File: config.mk
export PLATFORM = asap7
export DESIGN_NAME = mem_stage_wait
export DESIGN_NICKNAME = d
export VERILOG_FILES = /design/src/rtl/mem_stage_wait.sv
export SDC_FILE = /design/constraint.sdc
export NUM_CORES = 2
export LEC_CHECK = 0
export BUFFER_PORTS_ARGS = -buffer_cell BUFx2_ASAP7_75t_R
export CORE_AREA = 1 1 48.1 48.3
export CORNER = TC
export DETAILED_ROUTE_END_ITERATION = 8
export DIE_AREA = 0 0 49.1 49.3
export GPL_TIMING_DRIVEN = 0
export MAX_ROUTING_LAYER = M5
export PLACE_DENSITY = 0.82
export SYNTH_ARGS = -nofsm -noshare
export SYNTH_HDL_FRONTEND = slang
export SYNTH_SLANG_ARGS = --single-unit
File: constraint.sdc
# times in ps, capacitances in fF
create_clock -name clk -period 400 [get_ports clk]
set_input_delay 60 -clock clk [delete_from_list [all_inputs] [get_ports clk]]
set_output_delay 60 -clock clk [all_outputs]
set_load 3 [all_outputs]
File: src/rtl/mem_stage_wait.sv
// Memory stage with a fixed multi-cycle data memory.
// A load/store stalls upstream (freeze) for WAIT_CYCLES+1 cycles. The access
// completes in DONE, and the MEM/WB register then captures the result.
// Optional feature macro: MEM_RANGE_ERR_EN adds a sticky registered
// range_err output that flags completed out-of-range accesses.
module mem_stage_wait #(
    parameter int DEPTH       = 64,
    parameter int BASE_ADDR   = 1024,
    parameter int WAIT_CYCLES = 4
) (
    input  logic        clk,
    input  logic        rst,
    input  logic        WB_EN_in,
    input  logic        MEM_R_EN_in,
    input  logic        MEM_W_EN_in,
    input  logic [31:0] ALU_result_in,
    input  logic [31:0] val_Rm_in,
    input  logic [3:0]  Dest_in,
    output logic        freeze,
    output logic        WB_EN_out,
    output logic        MEM_R_EN_out,
    output logic [31:0] ALU_result_out,
    output logic [31:0] mem_data_out,
    output logic [3:0]  Dest_out
`ifdef MEM_RANGE_ERR_EN
    ,
    output logic        range_err
`endif
);

    localparam int AW = (DEPTH > 1) ? $clog2(DEPTH) : 1;
    localparam int CW = (WAIT_CYCLES > 1) ? $clog2(WAIT_CYCLES) : 1;

    typedef enum logic [1:0] {
        IDLE   = 2'd0,
        ACCESS = 2'd1,
        DONE   = 2'd2
    } state_t;

    // Debug view of the controller: checkers can bind to dbg.state / dbg.cnt.
    typedef struct packed {
        state_t          state;
        logic [CW-1:0]   cnt;
    } dbg_t;

    state_t        state_q, state_d;
    logic [CW-1:0] cnt_q, cnt_d;
    logic          wb_en_q, wb_en_d;
    logic          mem_r_en_q, mem_r_en_d;
    logic [31:0]   alu_result_q, alu_result_d;
    logic [31:0]   mem_data_q, mem_data_d;
    logic [3:0]    dest_q, dest_d;
`ifdef MEM_RANGE_ERR_EN
    logic          range_err_q, range_err_d;
`endif
    dbg_t          dbg;

    logic [31:0]   mem [DEPTH];

    logic          req;
    logic          is_store;
    logic          is_load;
    logic [31:0]   offset;
    logic [31:0]   idx_full;
    logic [AW-1:0] idx;
    logic          in_range;
    logic [31:0]   rd_data;
    logic          mem_we;

    // Address decode; a simultaneous read+write request is a store.
    always_comb begin
        req      = MEM_R_EN_in | MEM_W_EN_in;
        is_store = MEM_W_EN_in;
        is_load  = MEM_R_EN_in & ~MEM_W_EN_in;
        offset   = ALU_result_in - 32'(BASE_ADDR);
        idx_full = offset >> 2;
        in_range = (ALU_result_in >= 32'(BASE_ADDR)) && (idx_full < 32'(DEPTH));
        idx      = idx_full[AW-1:0];
        rd_data  = in_range ? mem[idx] : 32'h0;
    end

    // Controller next state, freeze, and MEM/WB register next values.
    // Outputs default to a bubble; only a non-memory IDLE cycle or DONE
    // lets the inputs through.
    always_comb begin
        state_d      = state_q;
        cnt_d        = cnt_q;
        freeze       = 1'b0;
        mem_we       = 1'b0;
        wb_en_d      = 1'b0;
        mem_r_en_d   = 1'b0;
        alu_result_d = 32'h0;
        mem_data_d   = 32'h0;
        dest_d       = 4'h0;
`ifdef MEM_RANGE_ERR_EN
        range_err_d  = range_err_q;
`endif
        case (state_q)
            IDLE: begin
                if (req) begin
                    freeze  = 1'b1;
                    state_d = ACCESS;
                    cnt_d   = '0;
                end else begin
                    wb_en_d      = WB_EN_in;
                    mem_r_en_d   = 1'b0;
                    alu_result_d = ALU_result_in;
                    dest_d       = Dest_in;
                end
            end
            ACCESS: begin
                freeze = 1'b1;
                if (cnt_q == CW'(WAIT_CYCLES - 1)) begin
                    state_d = DONE;
                    cnt_d   = '0;
                end else begin
                    cnt_d = cnt_q + 1'b1;
                end
            end
            DONE: begin
                mem_we       = is_store & in_range & ~rst;
                wb_en_d      = WB_EN_in;
                mem_r_en_d   = is_load;
                alu_result_d = ALU_result_in;
                dest_d       = Dest_in;
                mem_data_d   = is_load ? rd_data : 32'h0;
`ifdef MEM_RANGE_ERR_EN
                range_err_d  = range_err_q | ~in_range;
`endif
                state_d      = IDLE;
            end
            default: begin
                state_d = IDLE;
                cnt_d   = '0;
            end
        endcase
    end

    // Controller state and MEM/WB pipeline register.
    always_ff @(posedge clk) begin
        if (rst) begin
            state_q      <= IDLE;
            cnt_q        <= '0;
            wb_en_q      <= 1'b0;
            mem_r_en_q   <= 1'b0;
            alu_result_q <= 32'h0;
            mem_data_q   <= 32'h0;
            dest_q       <= 4'h0;
`ifdef MEM_RANGE_ERR_EN
            range_err_q  <= 1'b0;
`endif
        end else begin
            state_q      <= state_d;
            cnt_q        <= cnt_d;
            wb_en_q      <= wb_en_d;
            mem_r_en_q   <= mem_r_en_d;
            alu_result_q <= alu_result_d;
            mem_data_q   <= mem_data_d;
            dest_q       <= dest_d;
`ifdef MEM_RANGE_ERR_EN
            range_err_q  <= range_err_d;
`endif
        end
    end

    // Data array write; the read in DONE sees the pre-write contents.
    always_ff @(posedge clk) begin
        if (mem_we) begin
            mem[idx] <= val_Rm_in;
        end
    end

    assign dbg.state      = state_q;
    assign dbg.cnt        = cnt_q;

    assign WB_EN_out      = wb_en_q;
    assign MEM_R_EN_out   = mem_r_en_q;
    assign ALU_result_out = alu_result_q;
    assign mem_data_out   = mem_data_q;
    assign Dest_out       = dest_q;
`ifdef MEM_RANGE_ERR_EN
    assign range_err      = range_err_q;
`endif

endmodule

---- Yosys cells after proc, flatten, opt, wreduce, memory -nomap -nowiden ----
Memories as Yosys holds them, arrays and structs flattened. A register that Yosys moved wholly into a read port is not among the register bits.
Cells that the tools add are included.
word-level totals
  register bits ........................... 42
  bits in writable memories ............... 2,048
  input bits .............................. 73
  logic and storage cells ................. 48
  memories kept ........................... 1
cells by class
  add/sub/neg operators ................... 2
  magnitude comparators ................... 2
  eq/ne operators ......................... 5
  muxes and demuxes ....................... 17
  bitwise gates (word level) .............. 9
  reduce and logical (&&, ||, !) cells .... 6
memory list
  name  words  bits a word  read ports  clocked after Yosys merged registers in  wr ports  RTL line  source
  mem   64     32           1           1                                        1         58        logic [31:0] mem [DEPTH];
operator list
  cell                                                                                    number
  32-bit case mux with 2 select lines                                                     1
  32-bit by 11-bit greater-or-equal comparator with 1-bit output (second input constant)  1
  32-bit two-way mux                                                                      1
  32-bit by 11-bit subtractor with 32-bit output (second input constant)                  1
  30-bit by 7-bit < comparator with 1-bit output (second input constant)                  1
  2-bit two-way mux                                                                       4
  4-bit case mux with 2 select lines                                                      1
  2-bit case mux with 3 select lines                                                      1
  1-bit two-way mux                                                                       5
  1-bit inverter                                                                          5
  2-bit equality test (second input constant)                                             2
  4-bit two-way mux                                                                       1
  2-bit inequality test (second input constant)                                           2
  1-bit case mux with 2 select lines                                                      2
  2-bit case mux with 2 select lines                                                      1
  2-bit AND reduction                                                                     2
  4-bit OR reduction                                                                      1
  1-bit AND                                                                               3
  2-bit by 1-bit adder with 2-bit output (second input constant)                          1
  2-bit by 1-bit equality test with 1-bit output (second input constant)                  1
  2-bit zero test                                                                         1
  2-bit OR reduction                                                                      1
  1-bit logical AND                                                                       1
  1-bit bitwise OR                                                                        1

---- Logic depth before layout (Yosys ltp) ----
  depth in word-level cells ............... 8
  depth in mapped cells ................... 10
  depth with buffers taken out ............ 6

---- Worst setup path after synthesis ----
No wires, ideal clock.
  path type ............................... input -> register
  start point ............................. input ALU_result_in[23]
  end point ............................... memory mem[48][10]
  arrival time ............................ 348.4 ps
  data required time ...................... 382.0 ps
  path slack .............................. 33.6 ps
  stages on the path ...................... 10
  path through ............................ OR4x1 -> OR5x1 -> OR4x1 -> BUFx6f -> BUFx6f -> OR3x1 -> BUFx6f -> BUFx6f -> NAND2x1 -> OA21x2
on the way
  longest elaborated chain between the ends .. 8
ends and longest elaborated chain
  what                                            RTL line  source
  start, declared                                 16        input logic [31:0] ALU_result_in,
  32-bit by 11-bit subtractor with 32-bit output  75        offset = ALU_result_in - 32'(BASE_ADDR);
  30-bit by 7-bit < comparator with 1-bit output  77        in_range = (ALU_result_in >= 32'(BASE_ADDR)) && (idx_full < 32'(DEPTH));
  1-bit logical AND *                             77
  1-bit AND * (2 in series)                       121       mem_we = is_store & in_range & ~rst;
  1-bit two-way mux *                             98        case (state_q)
  1-bit two-way mux *                             168       if (mem_we) begin
  1-bit two-way mux (implied by the code) *       169       mem[idx] <= val_Rm_in;
  end, declared                                   58
Every way passes the cells marked *; elsewhere a longest branch is shown, timed or not.

---- Worst setup path after layout ----
  start point ............................. input ALU_result_in[4]
  end point ............................... register mem_data_q[23], in the netlist mem_data_out[23], read port of mem
on the way
  longest elaborated chain between the ends .. 5
ends and longest elaborated chain
  what                                            RTL line  source
  32-bit by 11-bit subtractor with 32-bit output  75
  30-bit by 7-bit < comparator with 1-bit output  77
  1-bit logical AND                               77
  1-bit inverter (no line)                        --
  4-bit OR reduction (no line)                    --
  end, declared                                   51        logic [31:0] mem_data_q, mem_data_d;
Parallel ways exist; a longest one is shown, timed or not.
A chain may end at the register's enable or synchronous reset.

==> results by group <==
Status
  – Status: complete, but fails checks
  – Failing checks: negative setup slack

Critical path
  – Worst path cell trace: BUFx2 -> BUFx2 -> BUFx2 -> BUFx3 -> BUFx3 -> OA211x2 -> AOI21x1 -> AO21x1 -> AND4x1 -> AOI21x1
  – Kind of critical path: in -> reg
  – Critical Path Source Type: input pin
  – Worst setup EP type: register
  – Buf+Inv Stages, Crit Path: 5
  – Max stage delay on crit path: 72 ps
  – CP max-delay cell: BUFx2
  – Worst R2R Setup Slack: -12 ps
  – Worst r2r src: state_q[1]
  – Top Family by Delay on Critical Path: buffers and inverters
  – Critical Path RT: 487 ps
  – CP arrival: 519 ps
  – CP most frequent cell: BUFx2
  – Crit path max fanout: 10
  – CP startpoint: ALU_result_in[4]

Detailed routing
  – Starting DRT DRC Count: 3712
  – M3 WL post-DR: 25070 um
  – Via density: 10.68
  – Final wirelength: 61060 um
  – M2 WL: 14250 um
  – Average wire per cell in the routed design: 5.509 um
  – ANT nets after route: 0
  – M4 wire length: 15910 um
  – # DRC: 0
  – Drt pass-1 iters: 8
  – Routed vias: 118400

Die
  – Core area: 2210 um2
  – Die Width: 49.10 um
  – Starting density of the core: 62.98%
  – Io pins: 144
  – Die Y: 49.30 um
  – Die area: 2421 um2
  – Cell Rows: 174

CTS
  – CTS Buf Count: 109
  – Clock root cell: BUFx16f
  – Clk Latency, worst-skew pair: 124 ps
  – CTS tree: done
  – CTS Sinks: 2122
  – H-tree depth: 3
  – Clk pin slew, worst setup/hold paths: 28 ps
  – Clock buffer depth: 3

Pwr
  – Switching Share: 24.36%
  – Power share of the clock group: 44.4%
  – Sequential fraction of design power: 46.9%
  – Pwr/cell area: 8944 nW/um2
  – LEAKAGE: 1.595 uW
  – NetSw: 3245 uW
  – Combinational power share: 8.7%
  – VDD IR-drop max: 6710 uV
  – Internal power: 10080 uW

Timing
  – Setup TNS Final: -1043 ps
  – Final Worst Setup Slack: -31.69 ps
  – Clk_skew: 20.13 ps
  – Relative slew slack: 33.57%
  – Period utilization: 107.9%
  – Slew Viols, Final: 0
  – Final setup fails: 162
  – Worst-Margin Slew: 212.6 ps
  – Min cycle time layout: 431.7 ps
  – Unrepaired setup endpoints after global routing: no
  – Highest Clock Rate: 2317 MHz
  – Final hold vios: 0

Final layout
  – Area growth syn-to-layout: 7.049%
  – # diodes: 0
  – Share of post-route cells with drive strength above 1: 41.02%
  – Final Net Count: 10630

Placement
  – Dpl ws: -155.7 ps
  – Port-buffer cells: 106
  – DP HPWL: 41360 um
  – Routability cong.: 0.8956

Yosys
  – Syn Inst Count: 10190
  – Synthesized cell area: 1392 um2
  – Top post-synthesis cells by area: DFFHQNx1 (44%), NAND2x1 (16%), OA21x2 (15%)
  – Synth top area share: 44.47%
  – Main synth FF type: DFFHQNx1
  – Async set or reset register ratio after synthesis: 0%
  – Synth cell types: 35
  – Register bit total from synthesis: 2122
  – Avg Inst Size Synth: 0.1365 um2
  – Count leader, synth: NAND2x1
  – Synthesis Warnings: 1
  – Area leader, netlist: DFFHQNx1
  – Top cells by count, synth: NAND2x1 (2542), DFFHQNx1 (2122), OA21x2 (2094), BUFx2 (635), INVx1 (549)
  – Seq/Total Area, Yosys: 44.47%
  – Synth Net Count: 10270

Min path
  – Hold Crit Class: in -> reg
  – HP Start: Dest_in[0]

GRT
  – First-pass GRT wire length: 77110 um
  – Largest net degree at the start of global routing: 28
  – Vias in the first global route: 90150
  – Remaining Overflow, GRT: 0
  – Tot GR Track Use: 37.36%

Job
  – Max-cap violations: 0
## worst min-delay path, delay by kind of cell
family | cells | cell delay (ps)
and+or+nand+nor | 1 | 18
buffers and inverters | 4 | 66
## flip-flops by register name, summed over array words and instances (netlist names)
signal          cells
cnt_q               2
ALU_result_out     32
state_q             2
Dest_out            4
MEM_R_EN_out        1
WB_EN_out           1
mem              2048
mem_data_out       32
## through the flow
| stage | hold WS [ps] | cells | utilization [%] | area (um2) | total power (uW) |
|---|---|---|---|---|---|
| finish | 3.413 | 11080 | 67.42 | 1490 | 13320 |
| global route | 6.856 | 11080 | 67.42 | 1490 | 13280 |
| CTS | 1.096 | 11080 | 67.39 | 1489 | 13080 |
| detailed placement | 64.44 | 10740 | 63.90 | 1412 | 7503 |
| global placement | 64.33 | 10740 | 63.90 | 1412 | 7500 |
| floorplan | 63.19 | 10190 | - | 1392 | 7100 |
## power by group through the flow
stage / combinational [uW] / sequential, uW / clock [uW]
2_1_floorplan: 619 / 6480 / 0
3_3_place_gp: 1020 / 6480 / 0
3_5_place_dp: 1020 / 6480 / 0
4_1_cts: 1050 / 6280 / 5760
5_1_grt: 1090 / 6250 / 5940
6_report: 1160 / 6250 / 5910
## cell families after synthesis
kind of cell | after synthesis | share of synthesized area [%]
AO/OA/AOI/OAI | 3338 | 27.26
AND/OR/NAND/NOR | 3157 | 20.07
flip-flops | 2122 | 44.47
buffers and inverters | 1575 | 8.202
XOR/XNOR | 1 | 0.01152
## worst paths after layout
path / endpoint / depth (start not counted)
setup reg to reg: mem[58][17] / 8
setup / recovery: mem_data_out[23] / 10
hold / removal: Dest_out[0] / 5
hold reg to reg: mem[54][12] / 2
## layout make-up
class                   count  area (um2)
fillers                 10660       720.0
multi-input cells        6497       659.2
flip-flops and latches   2122       618.8
plain buffers            1026       90.69
clock buffers             170       61.47
inverters                 549       24.03
repair buffers            247       18.11
well taps                 436       12.71
clock inverters            35       4.709
## layout by cell type, fill, tap and decap left out, types with 138 or more instances in the layout
cell / n
BUFx2: 860
OA21x2: 2094
NAND2x1: 2541
BUFx6f: 166
OR4x1: 158
AO21x1: 138
BUFx3: 249
OAI22x1: 278
OA211x2: 333
INVx1: 548
DFFHQNx1: 2121
## metal layers
layer | vias to the layer above | share of wire, % | track usage (%)
M4 | 4222 | 26 | 24.27
M6 | 0 | 0 | -
M5 | 0 | 9.5 | 14.38
M2 | 62060 | 23 | 52.92
M1 | 34950 | - | -
M7 | - | 0 | -
M3 | 17170 | 41 | 51.78
## timing repair
item / CTS / global route
hold buffers: 138 / 0
setup buffers: 2 / 1
gates cloned: 1 / 0
endpoints found under the hold margin: 158 / 0
pin swaps: 1 / 1
endpoints found under the setup margin: 626 / 107
gates resized for setup: 16 / 27
Power figures use the tool's default switching activity.
